`src/rtl/dmem_store_buffer.sv`:
```
// Posted-write store buffer in front of data_mem: stores queue in a FIFO and drain in the
// background; loads wait for the FIFO to empty, then issue one read through the same FSM.
module dmem_store_buffer #(
    parameter int unsigned DEPTH = 4,
    parameter int unsigned PTR_W = $clog2(DEPTH)
) (
    input  logic        clk,
    input  logic        reset_n,
    input  logic        cpu_memread,
    input  logic        cpu_memwrite,
    input  logic [31:0] cpu_addr,
    input  logic [31:0] cpu_wdata,
    input  logic [3:0]  cpu_sign_mask,
    output logic        cpu_stall,
    output logic [31:0] cpu_rdata,
    output logic [31:0] mem_addr,
    output logic [31:0] mem_wdata,
    output logic [3:0]  mem_sign_mask,
    output logic        mem_memwrite,
    output logic        mem_memread,
    input  logic        mem_busy,
    input  logic [31:0] mem_rdata
);

    localparam int unsigned CNT_W = PTR_W + 1;

    typedef struct packed {
        logic [31:0] addr;
        logic [31:0] wdata;
        logic [3:0]  sign_mask;
    } entry_t;

    typedef enum logic [2:0] {
        S_IDLE,
        S_ISSUE,
        S_WAIT_HI,
        S_WAIT_LO,
        S_DONE
    } state_t;

    entry_t           fifo_q [DEPTH];
    logic [PTR_W-1:0] wr_ptr_q, rd_ptr_q;
    logic [CNT_W-1:0] count_q, count_d;
    state_t           state_q, state_d;
    logic             is_read_q, is_read_d;
    logic [31:0]      mem_addr_q, mem_addr_d;
    logic [31:0]      mem_wdata_q, mem_wdata_d;
    logic [3:0]       mem_sign_mask_q, mem_sign_mask_d;
    logic             mem_memwrite_q, mem_memwrite_d;
    logic             mem_memread_q, mem_memread_d;
    logic [31:0]      cpu_rdata_q, cpu_rdata_d;
    logic             push, pop, full, load_req;
    entry_t           head;

    assign full     = (count_q == CNT_W'(DEPTH));
    assign push     = cpu_memwrite && !full;
    assign load_req = cpu_memread && !cpu_memwrite;
    assign head     = fifo_q[rd_ptr_q];

    // Gated by reset so the CPU sees no stall while the block is held in reset.
    assign cpu_stall = reset_n && ((cpu_memwrite && full) ||
                                   (load_req && (state_q != S_DONE)));

    assign cpu_rdata     = cpu_rdata_q;
    assign mem_addr      = mem_addr_q;
    assign mem_wdata     = mem_wdata_q;
    assign mem_sign_mask = mem_sign_mask_q;
    assign mem_memwrite  = mem_memwrite_q;
    assign mem_memread   = mem_memread_q;

    // FIFO storage carries no reset; validity is tracked by count_q.
    always_ff @(posedge clk) begin
        if (push) begin
            fifo_q[wr_ptr_q] <= '{addr: cpu_addr, wdata: cpu_wdata, sign_mask: cpu_sign_mask};
        end
    end

    always_comb begin
        count_d = count_q;
        case ({push, pop})
            2'b10:   count_d = count_q + CNT_W'(1);
            2'b01:   count_d = count_q - CNT_W'(1);
            default: count_d = count_q;
        endcase
    end

    always_ff @(posedge clk or negedge reset_n) begin
        if (!reset_n) begin
            wr_ptr_q        <= '0;
            rd_ptr_q        <= '0;
            count_q         <= '0;
            state_q         <= S_IDLE;
            is_read_q       <= 1'b0;
            mem_addr_q      <= '0;
            mem_wdata_q     <= '0;
            mem_sign_mask_q <= '0;
            mem_memwrite_q  <= 1'b0;
            mem_memread_q   <= 1'b0;
            cpu_rdata_q     <= '0;
        end else begin
            if (push) wr_ptr_q <= wr_ptr_q + PTR_W'(1);
            if (pop)  rd_ptr_q <= rd_ptr_q + PTR_W'(1);
            count_q         <= count_d;
            state_q         <= state_d;
            is_read_q       <= is_read_d;
            mem_addr_q      <= mem_addr_d;
            mem_wdata_q     <= mem_wdata_d;
            mem_sign_mask_q <= mem_sign_mask_d;
            mem_memwrite_q  <= mem_memwrite_d;
            mem_memread_q   <= mem_memread_d;
            cpu_rdata_q     <= cpu_rdata_d;
        end
    end

    // Drain FSM: buffered stores take priority; a load issues only once the FIFO is empty.
    always_comb begin
        state_d         = state_q;
        is_read_d       = is_read_q;
        mem_addr_d      = mem_addr_q;
        mem_wdata_d     = mem_wdata_q;
        mem_sign_mask_d = mem_sign_mask_q;
        mem_memwrite_d  = 1'b0;
        mem_memread_d   = 1'b0;
        cpu_rdata_d     = cpu_rdata_q;
        pop             = 1'b0;
        case (state_q)
            S_IDLE: begin
                if (!mem_busy && (count_q != '0)) begin
                    mem_addr_d      = head.addr;
                    mem_wdata_d     = head.wdata;
                    mem_sign_mask_d = head.sign_mask;
                    mem_memwrite_d  = 1'b1;
                    is_read_d       = 1'b0;
                    state_d         = S_ISSUE;
                end else if (!mem_busy && load_req) begin
                    mem_addr_d      = cpu_addr;
                    mem_wdata_d     = cpu_wdata;
                    mem_sign_mask_d = cpu_sign_mask;
                    mem_memread_d   = 1'b1;
                    is_read_d       = 1'b1;
                    state_d         = S_ISSUE;
                end
            end
            S_ISSUE: state_d = S_WAIT_HI;
            S_WAIT_HI: begin
                if (mem_busy) state_d = S_WAIT_LO;
            end
            S_WAIT_LO: begin
                if (!mem_busy) begin
                    if (is_read_q) begin
                        cpu_rdata_d = mem_rdata;
                        state_d     = S_DONE;
                    end else begin
                        pop     = 1'b1;
                        state_d = S_IDLE;
                    end
                end
            end
            S_DONE:  state_d = S_IDLE;
            default: state_d = S_IDLE;
        endcase
    end

endmodule

```
`config.mk`:
```
export PLATFORM = asap7
export DESIGN_NAME = dmem_store_buffer
export DESIGN_NICKNAME = d
export VERILOG_FILES = /design/src/rtl/dmem_store_buffer.sv
export SDC_FILE = /design/constraint.sdc
export NUM_CORES = 1
export LEC_CHECK = 0
export BUFFER_PORTS_ARGS = -buffer_cell BUFx4_ASAP7_75t_R
export CORE_MARGIN = 1
export CORE_UTILIZATION = 54
export CORNER = TC
export CTS_CLUSTER_SIZE = 8
export DETAILED_ROUTE_END_ITERATION = 16
export PLACE_DENSITY = 0.79
export SETUP_SLACK_MARGIN = 50.0
export SLEW_MARGIN = 20
export SYNTH_ARGS = -nofsm -noshare
export SYNTH_HDL_FRONTEND = slang
export SYNTH_SLANG_ARGS = --single-unit
export TNS_END_PERCENT = 30
```
`constraint.sdc`:
```
# times in ps, capacitances in fF
create_clock -name clk -period 260 [get_ports clk]
set_clock_uncertainty 10 [all_clocks]
set_input_delay 26 -clock clk [delete_from_list [all_inputs] [get_ports clk]]
set_output_delay 26 -clock clk [all_outputs]
set_load 0.5 [all_outputs]
```
`asap7_excerpts/config.mk`:
```
# Excerpt of asap7/config.mk
# A value set with ?= is a default, which the design's own settings replace.
export DONT_USE_CELLS          = *x1p*_ASAP7* *xp*_ASAP7*
export DONT_USE_CELLS          += SDF* ICG*
export MIN_ROUTING_LAYER       ?= M2
export MIN_CLK_ROUTING_LAYER   ?= M4
export MAX_ROUTING_LAYER       ?= M7
```
`asap7_excerpts/tech.lef`:
```
# Excerpt of asap7/lef/asap7_tech_1x_201209.lef
LAYER M2
  TYPE ROUTING ;
  DIRECTION HORIZONTAL ;
  WIDTH 0.018 ;
  PITCH 0.045 0.036 ;
END M2
LAYER M3
  TYPE ROUTING ;
  DIRECTION VERTICAL ;
  PITCH 0.036 ;
  WIDTH 0.018 ;
END M3
LAYER M4
  TYPE ROUTING ;
  DIRECTION HORIZONTAL ;
  PITCH 0.048 ;
  WIDTH 0.024 ;
END M4
LAYER M5
  TYPE ROUTING ;
  DIRECTION VERTICAL ;
  PITCH 0.048 ;
  WIDTH 0.024 ;
END M5
LAYER M6
  TYPE ROUTING ;
  DIRECTION HORIZONTAL ;
  PITCH 0.064 ;
  WIDTH 0.032 ;
END M6
LAYER M7
  TYPE ROUTING ;
  DIRECTION VERTICAL ;
  PITCH 0.064 ;
  WIDTH 0.032 ;
  TYPE ROUTING ;
  DIRECTION VERTICAL ;
END M7
# Excerpt of asap7/lef/asap7sc7p5t_28_R_1x_220121a.lef
SITE asap7sc7p5t
  CLASS CORE ;
  SIZE 0.054 BY 0.270 ;
END asap7sc7p5t
```
`asap7_excerpts/setRC.tcl`:
```
# Excerpt of asap7/setRC.tcl
# Resistance in kohm and capacitance in fF, per um of wire. Final timing uses extracted values instead.
set_layer_rc -layer M2 -resistance 4.62311E-02 -capacitance 1.84542E-01
set_layer_rc -layer M3 -resistance 3.63251E-02 -capacitance 1.53955E-01
set_layer_rc -layer M4 -resistance 2.03083E-02 -capacitance 1.89434E-01
set_layer_rc -layer M5 -resistance 1.93005E-02 -capacitance 1.71593E-01
set_layer_rc -layer M6 -resistance 1.18619E-02 -capacitance 1.76146E-01
set_layer_rc -layer M7 -resistance 1.25311E-02 -capacitance 1.47030E-01
set_wire_rc -signal -resistance 3.23151E-02 -capacitance 1.73323E-01
set_wire_rc -clock -resistance 5.13971E-02 -capacitance 1.44549E-01
```
`asap7_excerpts/cells.lib`:
```
/* Parts of the Liberty data used for synthesis and timing (excerpt, values as in the source).
   Cells: for some kinds of gate, the type with the most total area after synthesis (run 1). Some
   cells of the worst setup path after synthesis (run 1) are included. Delay tables are given for
   some arcs of that path, cut to the rows and columns near its slews and loads. Units and nominal
   conditions, the same in each file, are given once. Everything else is left out. */
/* asap7/lib/NLDM/asap7sc7p5t_AO_RVT_TT_nldm_211120.lib.gz */
library (asap7sc7p5t_AO_RVT_TT_nldm_211120) {
  delay_model : table_lookup;
  capacitive_load_unit (1,ff);
  leakage_power_unit : "1pW";
  time_unit : "1ps";
  voltage_unit : "1V";
  nom_temperature : 25;
  nom_voltage : 0.7;
  operating_conditions (PVT_0P7V_25C) {
    process : 1;
    temperature : 25;
    voltage : 0.7;
  }
  lu_table_template (delay_template_7x7_x1) {
    variable_1 : input_net_transition;
    variable_2 : total_output_net_capacitance;
  }
  cell (AO21x1_ASAP7_75t_R) {
    area : 0.08748;
    leakage_power () {
      value : 121.333;
    }
    pin (Y) {
      direction : output;
      function : "(A1 * A2) + (B)";
      timing () {
        related_pin : "A2";
        timing_sense : positive_unate;
        timing_type : combinational;
        cell_rise (delay_template_7x7_x1) {
          index_1 ("5, 10, 20");
          index_2 ("0.72, 1.44, 2.88");
          values ( \
            "16.8038, 20.1051, 26.1078", \
            "18.3292, 21.6238, 27.6304", \
            "21.2231, 24.5057, 30.5382" \
          );
        }
      }
    }
    pin (A1) {
      direction : input;
      capacitance : 0.556025;
    }
    pin (A2) {
      direction : input;
      capacitance : 0.57002;
    }
    pin (B) {
      direction : input;
      capacitance : 0.570737;
    }
  }
}
/* asap7/lib/NLDM/asap7sc7p5t_INVBUF_RVT_TT_nldm_220122.lib.gz */
library (asap7sc7p5t_INVBUF_RVT_TT_nldm_211120) {
  lu_table_template (delay_template_7x7_x1) {
    variable_1 : input_net_transition;
    variable_2 : total_output_net_capacitance;
  }
  cell (BUFx6f_ASAP7_75t_R) {
    area : 0.1458;
    pin (Y) {
      direction : output;
      function : "A";
      timing () {
        related_pin : "A";
        timing_sense : positive_unate;
        timing_type : combinational;
        cell_rise (delay_template_7x7_x1) {
          index_1 ("5, 10, 20, 40");
          index_2 ("2.88, 5.76, 11.52");
          values ( \
            "14.6889, 17.1104, 21.3629", \
            "16.4199, 18.8364, 23.095", \
            "19.7255, 22.1322, 26.3731", \
            "24.7103, 27.1907, 31.4782" \
          );
        }
      }
    }
    pin (A) {
      direction : input;
      capacitance : 1.20287;
    }
  }
}
/* asap7/lib/NLDM/asap7sc7p5t_OA_RVT_TT_nldm_211120.lib.gz */
library (asap7sc7p5t_OA_RVT_TT_nldm_211120) {
  lu_table_template (delay_template_7x7_x1) {
    variable_1 : input_net_transition;
    variable_2 : total_output_net_capacitance;
  }
  cell (OA211x2_ASAP7_75t_R) {
    area : 0.11664;
    leakage_power () {
      value : 158.446;
    }
    pin (Y) {
      direction : output;
      function : "(A1 * B * C) + (A2 * B * C)";
      timing () {
        related_pin : "A2";
        timing_sense : positive_unate;
        timing_type : combinational;
        cell_rise (delay_template_7x7_x1) {
          index_1 ("20, 40");
          index_2 ("1.44, 2.88");
          values ( \
            "29.9906, 34.1595", \
            "35.6082, 39.7212" \
          );
        }
      }
    }
    pin (A1) {
      direction : input;
      capacitance : 0.488092;
    }
    pin (A2) {
      direction : input;
      capacitance : 0.516908;
    }
    pin (B) {
      direction : input;
      capacitance : 0.393812;
    }
    pin (C) {
      direction : input;
      capacitance : 0.404454;
    }
  }
}
/* asap7/lib/NLDM/asap7sc7p5t_SEQ_RVT_TT_nldm_220123.lib */
library (asap7sc7p5t_SEQ_RVT_TT_nldm_220123) {
  lu_table_template (delay_template_7x7) {
    variable_1 : input_net_transition;
    variable_2 : total_output_net_capacitance;
  }
  cell (DFFASRHQNx1_ASAP7_75t_R) {
    area : 0.37908;
    pin (QN) {
      direction : output;
      function : "IQN";
      timing () {
        related_pin : "CLK";
        timing_sense : non_unate;
        timing_type : rising_edge;
        cell_fall (delay_template_7x7) {
          index_1 ("5, 10");
          index_2 ("2.88, 5.76");
          values ( \
            "67.2161, 80.6453", \
            "68.9454, 82.3745" \
          );
        }
      }
    }
    pin (CLK) {
      direction : input;
      capacitance : 0.462899;
    }
    pin (D) {
      direction : input;
      capacitance : 0.561679;
    }
    pin (RESETN) {
      direction : input;
      capacitance : 0.73979;
    }
    pin (SETN) {
      direction : input;
      capacitance : 1.07945;
    }
    ff (IQN,IQNN) {
      clear : "!SETN";
      clocked_on : "CLK";
      next_state : "!D";
      preset : "!RESETN";
    }
  }
  cell (DFFHQNx1_ASAP7_75t_R) {
    area : 0.2916;
    leakage_power () {
      value : 229.737;
    }
    pin (QN) {
      direction : output;
      function : "IQN";
    }
    pin (CLK) {
      direction : input;
      capacitance : 0.474736;
    }
    pin (D) {
      direction : input;
      capacitance : 0.558822;
    }
    ff (IQN,IQNN) {
      clocked_on : "CLK";
      next_state : "!D";
    }
  }
}
/* asap7/lib/NLDM/asap7sc7p5t_SIMPLE_RVT_TT_nldm_211120.lib.gz */
library (asap7sc7p5t_SIMPLE_RVT_TT_nldm_211120) {
  lu_table_template (delay_template_7x7_x1) {
    variable_1 : input_net_transition;
    variable_2 : total_output_net_capacitance;
  }
  cell (AND2x4_ASAP7_75t_R) {
    area : 0.1458;
    pin (Y) {
      direction : output;
      function : "(A * B)";
      timing () {
        related_pin : "B";
        timing_sense : positive_unate;
        timing_type : combinational;
        cell_rise (delay_template_7x7_x1) {
          index_1 ("10, 20, 40");
          index_2 ("2.88, 5.76, 11.52");
          values ( \
            "20.1789, 23.7591, 30.0405", \
            "23.3771, 26.9482, 33.2286", \
            "28.2726, 31.9331, 38.3142" \
          );
        }
      }
    }
    pin (A) {
      direction : input;
      capacitance : 1.02282;
    }
    pin (B) {
      direction : input;
      capacitance : 0.986417;
    }
  }
  cell (AND3x1_ASAP7_75t_R) {
    area : 0.08748;
    leakage_power () {
      value : 100.76;
    }
    pin (Y) {
      direction : output;
      function : "(A * B * C)";
    }
    pin (A) {
      direction : input;
      capacitance : 0.589755;
    }
    pin (B) {
      direction : input;
      capacitance : 0.553015;
    }
    pin (C) {
      direction : input;
      capacitance : 0.55229;
    }
  }
}
```
# Word level (Yosys, flattened, before mapping)
# Memories as Yosys holds them, arrays and structs flattened.
# Index checks and enable logic that the tools add are counted.
# totals
ramBits,272
regBits,113
input_bits,105
n_memories,1
word_cells,70
out_inout_bits,103
# mem_list
name,words,word_bits,rd,rd_clocked_by_memory_dff,wr,line,rtl
fifo_q,4,68,1,0,1,41,entry_t fifo_q [DEPTH];
# classes
n_eq_ne,10
n_addsub,4
mux,25
n_reduce_logical,18
n_bitwise,1
# ops
operator,count
$mux W32,4
$mux W3,5
$mux W1,12
$pmux W3 S4,1
$mux W4,2
$logic_and A1 B1 Y1,7
$eq A3 B2 Y1 const B,2
$ne A3 B3 Y1 const B,2
$pmux W3 S2,1
$reduce_and A3 Y1,2
$add A2 B1 Y2 const B,2
$ne A2 B2 Y1 const B,2
$reduce_bool A2 Y1,2
$add A3 B1 Y3 const B,1
$eq A3 B1 Y1 const B,1
$eq A3 B3 Y1 const B,1
$logic_not A1 Y1,3
$logic_not A3 Y1,1
$reduce_bool A3 Y1,1
$sub A3 B1 Y3 const B,1
$eq A2 B1 Y1 const B,1
$eq A2 B2 Y1 const B,1
$reduce_and A2 Y1,1
$logic_or A1 B1 Y1,1
$not A1 Y1,1

# Longest topological paths before layout
# Gate-level depths: netlist (run 1).
# depth
ltp_word,6
depth_mapped,7
ltp_nobuf,4

# Worst setup path after synthesis (run 1)
# OpenSTA, ideal clock, no wires.
# synth_path
kind,register -> register
start,reg count_q[1]
end,mem fifo_q[2][47] (netlist name)
slack_ps,-19.9
t_arrival_ps,250.3
path_buffers,3
path_stages_with_launch,8
cell_sequence,DFFASRHQNx1 NAND2x2 OA211x2 BUFx3 AND2x4 BUFx6f BUFx4f AO21x1
# synth_via
elab_chain_cells,5
# synth_lines
element,line,rtl
"start, declared",43,"logic [CNT_W-1:0] count_q, count_d;"
"start signal, assigned",103,count_q <= count_d;
$eq A3 B3 Y1,55,assign full = (count_q == CNT_W'(DEPTH));
$logic_not A1 Y1,56,assign push = cpu_memwrite && !full;
$logic_and A1 B1 Y1,56,
$mux W1,73,if (push) begin
$mux W1 (implied by the code),74,"fifo_q[wr_ptr_q] <= '{addr: cpu_addr, wdata: cpu_wdata, sign_mask: cpu_sign_mask};"
"end, declared",41,
# No other way between the ends.

# Final worst setup path (run 1)
# layout_path
start,reg count_q[1]
end,out cpu_stall
# layout_via
elab_chain_cells,4
# layout_lines
element,line,rtl
$eq A3 B3 Y1,55,
$logic_and A1 B1 Y1,61,assign cpu_stall = reset_n && ((cpu_memwrite && full) ||
$logic_or A1 B1 Y1,61,
$logic_and A1 B1 Y1,61,
"end, declared",14,"output logic cpu_stall,"
# No other way between the ends.

# Use of the excerpt's cells after synthesis (run 1)
# synth_cell_usage
cell,count,total_area_um2
DFFHQNx1,272,79.315
DFFASRHQNx1,113,42.836
AO21x1,332,29.043
OA211x2,136,15.863
AND3x1,140,12.247
BUFx6f,13,1.895
AND2x4,1,0.146
other types (31),894,75.481
all cells,1901,256.827

# Cell delays on the worst setup path before layout (run 1)
# OpenSTA, ideal clock, no wires.
# synth_launch
kind,register -> register
launch_clock_arrival_ps,0.0
# synth_arcs
cell,pins,edge_in_out,in_slew_ps,fanout,load_cap_fF,cell_delay_ps
DFFASRHQNx1,CLK->QN,rise->fall,0.0,5,5.32,76.9
NAND2x2,A->Y,fall->rise,53.7,5,3.48,30.1
OA211x2,A2->Y,rise->rise,32.2,1,0.63,31.1
BUFx3,A->Y,rise->rise,11.1,7,6.36,24.9
AND2x4,B->Y,rise->rise,22.7,5,3.34,24.6
BUFx6f,A->Y,rise->rise,13.3,10,6.57,20.5
BUFx4f,A->Y,rise->rise,14.0,10,5.70,22.7
AO21x1,A2->Y,rise->rise,16.6,1,0.56,19.5
# synth_capture
t_arrival_ps,250.3
required_ps,230.4
slack_ps,-19.9

==> impl_metrics.tcl, run 1 <==
set metrics [dict create \
    outcome "finished with violations" \
    violations "setup timing" \
    multi_input_area_um2 110 \
    grt_pass1_wl_um 11100 \
    min_from "cpu_wdata[6]" \
    n_fill_cell 1865 \
    dp_hpwl_um 3910 \
    powerDensity_mw_per_mm2 32800 \
    dieArea_um2 567 \
    htree_num_levels 2 \
    cts.root.buffer_cell "BUFx8" \
    ff2ff_path_depth 9 \
    worst_pin_slew_ps 161 \
    critPathArrivalTime_ps 285 \
    drc 0 \
    max_freq_mhz 3110 \
    leakage_uw 0.333 \
    end_kind "output pin" \
    wl_per_cell_um 2.66 \
    yosys_warnings 1 \
    synth_area_per_cell_um2 0.135 \
    m3_usage 0.335 \
    die_h_um 23.8 \
    clkLatencyLatePin_ps 103 \
    busiest_layer "M2" \
    synth_area_um2 257 \
    placed_cell_area_um2 287 \
    fin_ws_ps -61.4 \
    drtAntennaViolNets 0 \
    start_util 0.546 \
    slew_viol_final 0 \
    diodes 0 \
    final_net_count 2767 \
    seqCellArea_um2 122 \
    grt_pass1_vias 20398 \
    use_m2 0.341 \
    drv_cap 0 \
    grt_max_degree 72 \
    fp-row-count 80 \
    grt.total_usage 0.154 \
    dpl_worst_slack_ps -27.0 \
    cts-buffers-inserted 54 \
    synth-seq-area-share 0.476 \
    cts_max_path_buffers 3 \
    critPathKind "reg -> out" \
    rsz0062_at_grt "true" \
    finalWirelength_um 7600 \
    finalCritPeriodShare 1.24 \
    die_w_um 23.8 \
    clk_pin_slew_ps 11 \
    hold-path-cell-count 5 \
    final-hold-violation-count 0 \
    via_count 22174 \
    crit_path_start_kind "flip-flop" \
    hp-class "in -> reg" \
    crit_required_ps 224 \
    drive_gt1_frac 0.434 \
    dr.pass1.iters 4 \
    hold_slack_ps 2.91 \
    r2r_end "mem_addr[5]" \
    max-slew-margin-rel 0.497 \
    synth-simple-area-share 0.137 \
    place_inst 2313 \
    worst-path-max-fanout 2 \
    period_needed_ps 321 \
    core_um2 470 \
    cts_sinks 385 \
    rrSetupSlack_ps -55 \
    grtUsagem4 0.0372 \
    ys_ff_latch 385 \
    instances_no_fill 2858 \
    yosys.area_share.adder 0 \
    fin_util 0.762 \
    io_buffers 207 \
    synthDistinctLibCells 38 \
    ir_drop_mv 15.8 \
    grt_overflow 0 \
    synth_xor_area_frac 0.00375 \
    synth_comb_area_leader "compound AO/OA/AOI/OAI gates" \
    postSynthCellCount 1901 \
    fin_area_um2 358 \
    rr_startpoint "count_q[1]" \
    holdPathEnd "fifo_q[2][10]" \
    initialDrtViolationCount 560 \
    drt-vias-per-instance 7.76 \
    setup_viol 380 \
    area_growth_pct 39.5 \
    num_io_pins 208 \
    synth_compound_area_frac 0.286 \
    place_congestion 0.548 \
    cts_tree "built" \
]
-- Yosys cell counts (all sizes together) --
library cell,count,area [um^2]
AND2,34,3.03
AND3,140,12.2
AND4,1,0.102
AND5,1,0.117
AO21,342,30.1
AO22,1,0.131
AO31,1,0.233
AOI21,138,16.1
AOI221,1,0.204
BUF,170,14.2
DFFASRHQN,113,42.8
DFFHQN,272,79.3
INV,251,11.0
NAND2,141,12.5
NAND3,1,0.160
NOR2,1,0.0875
NOR3,1,0.160
OA21,39,3.98
OA211,136,15.9
OA222,36,6.30
OA31,1,0.219
OAI21,1,0.117
OAI22,1,0.146
OR2,3,0.262
OR3,35,3.08
OR4,33,3.37
TIEHI,1,0.0437
XNOR2,6,0.962
-- logic make-up after synthesis --
logic type	Yosys count
AOI/OAI and AO/OA	697
xor gates and xnor gates	6
buffers and inverters	421
DFF	385
other	1
and+or+nand+nor	391
-- registers in the layout, summed over array words and instances, names as in the netlist --
signal / cells
count_q: 3
cpu_rdata: 32
fifo_q: 272
is_read_q: 1
mem_addr: 32
mem_memread: 1
mem_memwrite: 1
mem_sign_mask: 4
mem_wdata: 32
rd_ptr_q: 2
state_q: 3
wr_ptr_q: 2
-- layer usage --
layer	wire length [um]	share of wire	vias up
M2	2350	0.31	11938
M6	2	0.00026	4
M3	3860	0.51	2022
M4	1110	0.15	282
M7	8	0.0011	-
M1	-	-	7922
M5	269	0.035	6
-- how the worst max path moves through the flow --
stage / start / to / slack (ps) / depth (start not counted)
after floorplan: count_q[1] / fifo_q[0][27] / -8 / 7
after global placement: count_q[0] / fifo_q[1][11] / -20 / 5
after detailed placement: count_q[0] / fifo_q[1][19] / -27 / 5
after CTS: count_q[1] / cpu_stall / -59 / 5
after global routing: count_q[1] / cpu_stall / -65 / 5
final: count_q[1] / cpu_stall / -61 / 5
-- metrics by stage --
step | setup TNS, ps | power [uW]
floorplan | -1446 | 7450
global placement | -2260 | 8330
detailed placement | -2952 | 8410
CTS | -6887 | 11400
global route | -14037 | 12000
finish | -13199 | 11800
-- layout make-up --
| class | count | area share |
|---|---|---|
| sequential | 385 | 0.341 |
| multi-input combinational | 1096 | 0.308 |
| timing repair buffer | 761 | 0.235 |
| clock buffer | 91 | 0.0559 |
| inverter | 251 | 0.0326 |
| tie | 113 | 0.0138 |
| tap | 160 | 0.0130 |
| clock inverter | 1 | 0.000285 |
-- cell usage in the layout (no fill, tap or decap), drive strengths merged, types with 3 or more instances in the layout --
cell type | netlist | layout
OA21 | 39 | 39
DFFASRHQN | 113 | 113
AO21 | 342 | 342
INV | 251 | 252
AND3 | 140 | 140
OR4 | 33 | 33
OA211 | 136 | 136
NAND2 | 141 | 141
OR3 | 35 | 36
AOI21 | 138 | 138
TIEHI | 1 | 113
OA222 | 36 | 36
AND2 | 34 | 35
DFFHQN | 272 | 272
OR2 | 3 | 3
XNOR2 | 6 | 6
BUF | 170 | 852
-- power breakdown --
part           leakage [uW]  switching, uW  internal [uW]
combinational         0.221           2560           3070
sequential           0.0826            486           3300
clock                0.0302            788           1550
total                 0.333           3830           7920
-- worst max-delay path: stages (launching register included) --
cell and delay [ps]:
DFFASRHQNx1 72, NAND2x2 18, BUFx3 21, OAI21x1 12
OA211x2 39, BUFx6f 18
-- timing repair --
item / in CTS / in global routing
gates cloned: 40 / 14
hold buffers: 347 / 0
endpoints found under the hold margin: 492 / 0
pin swaps: 141 / 121
setup endpoints to repair: 486 / 487
setup buffers: 37 / 15
resized for setup: 248 / 161
Power figures use the tool's default switching activity.
==> inputs of run 2 (changes only) <==
Settings changed: CORE_ASPECT_RATIO set to 0.9, RECOVER_POWER set to 50, SKIP_CTS_REPAIR_TIMING set to 1.
==> impl_metrics.tcl, run 2 (same netlist as run 1, synthesis figures left out) <==
set metrics [dict create \
    place_inst 2306 \
    rr_startpoint "count_q[1]" \
    instances_no_fill 2805 \
    cts_max_path_buffers 3 \
    crit_path_start_kind "flip-flop" \
    cts.root.buffer_cell "BUFx8" \
    hp-class "in -> reg" \
    layout_commonest_cell "BUFx2" \
    worst_pin_slew_ps 374 \
    wl_per_cell_um 2.48 \
    htree_num_levels 2 \
    dr.pass1.iters 7 \
    drt-vias-per-instance 7.68 \
    cp_common_cell "BUFx6f" \
    grt_pass1_vias 17374 \
    setup_viol 344 \
    ff2ff_path_depth 9 \
    clkLatencyLatePin_ps 100 \
    grt_overflow 0 \
    outcome "finished with violations" \
    core_um2 471 \
    end_kind "output pin" \
    initialDrtViolationCount 496 \
    critPathMaxStageDelay_ps 73 \
    place_congestion 0.563 \
    crit_required_ps 224 \
    start_util 0.545 \
    holdPathEnd "fifo_q[2][64]" \
    violations "capacitance limit, slew limit, setup timing" \
    worst-path-max-fanout 3 \
    max-slew-margin-rel -0.170 \
    die_h_um 22.7 \
    cts-buffers-inserted 54 \
    critPathArrivalTime_ps 302 \
    hold-path-cell-count 5 \
    n_fill_cell 1989 \
    final_net_count 2727 \
    finalCritPeriodShare 1.30 \
    drive_gt1_frac 0.410 \
    max_freq_mhz 2960 \
    final-hold-violation-count 0 \
    grt_pass1_wl_um 9070 \
    largest-register "fifo_q" \
    die_w_um 25.0 \
    dieArea_um2 567 \
    dpl_worst_slack_ps -15.4 \
    critPathKind "reg -> out" \
    grt_max_degree 113 \
    most-common-layout-cells "376 x BUFx2, 332 x AO21x1, 272 x DFFHQNx1, 246 x INVx1, 211 x BUFx4" \
    period_needed_ps 338 \
    r2r_end "fifo_q[2][35]" \
    largest_register_ffs 272 \
    io_buffers 207 \
    leakage_uw 0.307 \
    drv_cap 1 \
    rrSetupSlack_ps -55 \
    cts_sinks 385 \
    ir_drop_mv 12.4 \
    area_growth_pct 34.3 \
    cts_tree "built" \
    fin_ws_ps -77.9 \
    rsz0062_at_grt "true" \
    num_io_pins 208 \
    drtAntennaViolNets 0 \
    grt.total_usage 0.124 \
    min_from "cpu_addr[28]" \
    via_count 21529 \
    clk_pin_slew_ps 11 \
    finalWirelength_um 6950 \
    crit_buf_inv 3 \
    critPathTopFamily "flip-flops" \
    powerDensity_mw_per_mm2 32400 \
    drc 0 \
    cp_slowest_cell "DFFASRHQNx1" \
    dp_hpwl_um 3810 \
    slew_viol_final 113 \
    hold_slack_ps 4.90 \
    diodes 0 \
    crit_chain "NAND2x2, BUFx6f, BUFx6f, OAI21x1, OA211x2, BUFx6f" \
    fp-row-count 76 \
]
[run 2: metrics by stage]
step / total power (uW) / instance area, um^2 / util / TNS (ps)
2_1_floorplan: 7450 / 264 / - / -1446
3_3_place_gp: 8300 / 286 / 0.608 / -1506
3_5_place_dp: 8370 / 286 / 0.608 / -2552
4_1_cts: 10600 / 306 / 0.649 / -3317
5_1_grt: 11500 / 345 / 0.732 / -12197
6_report: 11200 / 345 / 0.732 / -10536
[run 2: power breakdown]
group,leakage [uW],internal [uW],switching [uW]
Clock,0.0292,1490,776
Combinational,0.195,2780,2390
Sequential,0.0826,3300,459
[run 2: final cells by class]
| class | instances | area [um^2] | area share |
|---|---|---|---|
| Clock buffer | 85 | 19.1 | 0.0555 |
| Clock inverter | 2 | 0.248 | 0.000719 |
| Tie cell | 113 | 4.94 | 0.0143 |
| Inverter | 251 | 11.1 | 0.0321 |
| Tap cell | 152 | 4.43 | 0.0129 |
| Multi-Input combinational cell | 1095 | 110 | 0.319 |
| Sequential cell | 385 | 122 | 0.354 |
| Timing Repair Buffer | 722 | 72.9 | 0.211 |
[run 2: routing by layer]
metal  share of wire  vias up  global-route usage  wire length (um)
M1                 -     7834                   -                 -
M2              0.33    11646               0.292              2270
M3              0.50     1804               0.250              3460
M5             0.036        7              0.0304               250
M4              0.14      236              0.0343               958
M6            0.0010        2                   0                 7
M7                 0        -                   0                 0
[run 2: worst min-delay path, cell delays in order]
cell    delay [ps]
BUFx2           15
BUFx2           17
BUFx4           24
BUFx2           23
AO21x1          21
[run 2: worst max-delay path by stage]
stage                     cells past startpoint            end       start
final                                         6      cpu_stall  count_q[1]
after global routing                          6      cpu_stall  count_q[1]
after floorplan                               7  fifo_q[0][27]  count_q[1]
after detailed placement                      5  mem_wdata[23]  state_q[2]
after CTS                                     6      cpu_stall  count_q[0]
after global placement                        5  mem_wdata[23]  state_q[2]
==> inputs of run 3 (changes only) <==
--- a/config.mk
+++ b/config.mk
@@ -11,5 +11,5 @@
 export CORE_UTILIZATION = 54
 export CORNER = TC
-export CTS_CLUSTER_SIZE = 8
+export CTS_CLUSTER_SIZE = 24
 export DETAILED_ROUTE_END_ITERATION = 16
 export PLACE_DENSITY = 0.79
==> constraint.sdc (replaced) <==
# times in ps, capacitances in fF
create_clock -name clk -period 260 [get_ports clk]
set_clock_uncertainty 10 [all_clocks]
set_input_delay 65 -clock clk [delete_from_list [all_inputs] [get_ports clk]]
set_output_delay 65 -clock clk [all_outputs]
set_load 2 [all_outputs]
==> impl_metrics.tcl, run 3 (same netlist as run 1, synthesis figures left out) <==
set metrics [dict create \
    fp-row-count 76 \
    instances_no_fill 2507 \
    io_buffers 207 \
    rr_startpoint "count_q[0]" \
    grt_pass1_wl_um 9070 \
    num_io_pins 208 \
    end_kind "output pin" \
    final-hold-violation-count 0 \
    dieArea_um2 567 \
    die_h_um 22.7 \
    switching_share 0.353 \
    grt_max_degree 72 \
    drtAntennaViolNets 0 \
    dpl_worst_slack_ps -24.8 \
    wl_per_cell_um 2.54 \
    fin_ws_ps -88.6 \
    layout_commonest_cell "AO21x1" \
    max-slew-margin-rel 0.454 \
    clk_pin_slew_ps 21 \
    die_w_um 25.0 \
    most-common-layout-cells "332 x AO21x1, 272 x DFFHQNx1, 205 x INVx1, 140 x AND3x1" \
    hp-class "in -> async" \
    htree_num_levels 1 \
    clkLatencyLatePin_ps 93 \
    final_net_count 2446 \
    place_inst 2318 \
    ff2ff_path_depth 8 \
    p_switching_uw 3600 \
    worst-path-max-fanout 3 \
    finalPower_uw 10200 \
    drt-vias-per-instance 7.94 \
    area_growth_pct 22.6 \
    rrSetupSlack_ps -55 \
    critPathKind "reg -> out" \
    largest_register_ffs 272 \
    p_clk_frac 0.117 \
    max_freq_mhz 2870 \
    leakage_uw 0.270 \
    setup_viol 345 \
    r2r_end "mem_addr[6]" \
    worst_pin_slew_ps 175 \
    grt.total_usage 0.124 \
    diodes 0 \
    slew_viol_final 0 \
    dr.pass1.iters 6 \
    dp_hpwl_um 3940 \
    ir_drop_mv 12.8 \
    period_needed_ps 349 \
    powerDensity_mw_per_mm2 32300 \
    grt_pass1_vias 17024 \
    initialDrtViolationCount 482 \
    grt_overflow 0 \
    finalSetupTns_ps -5741 \
    fin_util 0.669 \
    critPathArrivalTime_ps 274 \
    start_util 0.545 \
    crit_path_start_kind "flip-flop" \
    core_um2 471 \
    drv_cap 0 \
    cts.root.buffer_cell "BUFx8" \
    cts_max_path_buffers 3 \
    cts-buffers-inserted 21 \
    place_congestion 0.564 \
    crit_required_ps 185 \
    via_count 19904 \
    finalWirelength_um 6380 \
    cts_sinks 385 \
    p_comb_frac 0.514 \
    power_frac_seq 0.368 \
    n_fill_cell 2276 \
    outcome "finished with violations" \
    rsz0062_at_grt "true" \
    largest-register "fifo_q" \
    finalCritPeriodShare 1.34 \
    drive_gt1_frac 0.352 \
    drc 0 \
    cts_tree "built" \
    violations "setup timing" \
    intPower_uw 6580 \
]
[run 3: power groups by stage]
stage	clock (uW)	combinational (uW)	sequential (uW)
final	1200	5230	3750
after global routing	1240	5430	3790
after CTS	1190	4780	3730
after detailed placement	0	4760	3800
after global placement	0	4700	3780
after floorplan	0	3840	3750
[run 3: worst max path at each step]
| stage | to | startpoint | cells past startpoint | slack (ps) |
|---|---|---|---|---|
| floorplan | fifo_q[0][27] | count_q[1] | 7 | -8 |
| global placement | mem_wdata[23] | cpu_memwrite | 5 | -20 |
| detailed placement | mem_addr[6] | cpu_memwrite | 5 | -25 |
| CTS | cpu_stall | count_q[1] | 5 | -112 |
| global route | cpu_stall | count_q[1] | 5 | -98 |
| finish | cpu_stall | count_q[1] | 5 | -89 |
[run 3: metrics by stage]
| stage | hold WS (ps) | instance area (um^2) |
|---|---|---|
| 2_1_floorplan | 33.8 | 264 |
| 3_3_place_gp | 53.5 | 287 |
| 3_5_place_dp | 53.9 | 287 |
| 4_1_cts | -11.6 | 295 |
| 5_1_grt | 2.40 | 315 |
| 6_report | 5.74 | 315 |
[run 3: cell type report]
cell class / count / area [um^2] / share of cell area
multi-input combinational: 1095 / 110 / 0.349
clock inverter: 6 / 0.481 / 0.00153
timing repair buffer: 474 / 54.1 / 0.172
clock buffer: 31 / 7.33 / 0.0233
inverter: 251 / 11.7 / 0.0370
sequential: 385 / 122 / 0.388
tie: 113 / 4.94 / 0.0157
tap: 152 / 4.43 / 0.0141
[run 3: critical path, cell delays in order, from the launching register on]
cell,delay [ps]
DFFASRHQNx1,70
NAND2x2,23
BUFx6f,20
OAI21x1,11
OA211x2,38
BUFx6f,19
[run 3: layer usage]
metal | track usage | wire length [um] | vias to the layer above
M7 | 0 | 0 | -
M5 | 0.0223 | 164 | 0
M6 | 0 | 0 | 0
M1 | - | - | 7256
M4 | 0.0310 | 932 | 157
M2 | 0.300 | 2150 | 10881
M3 | 0.252 | 3130 | 1610
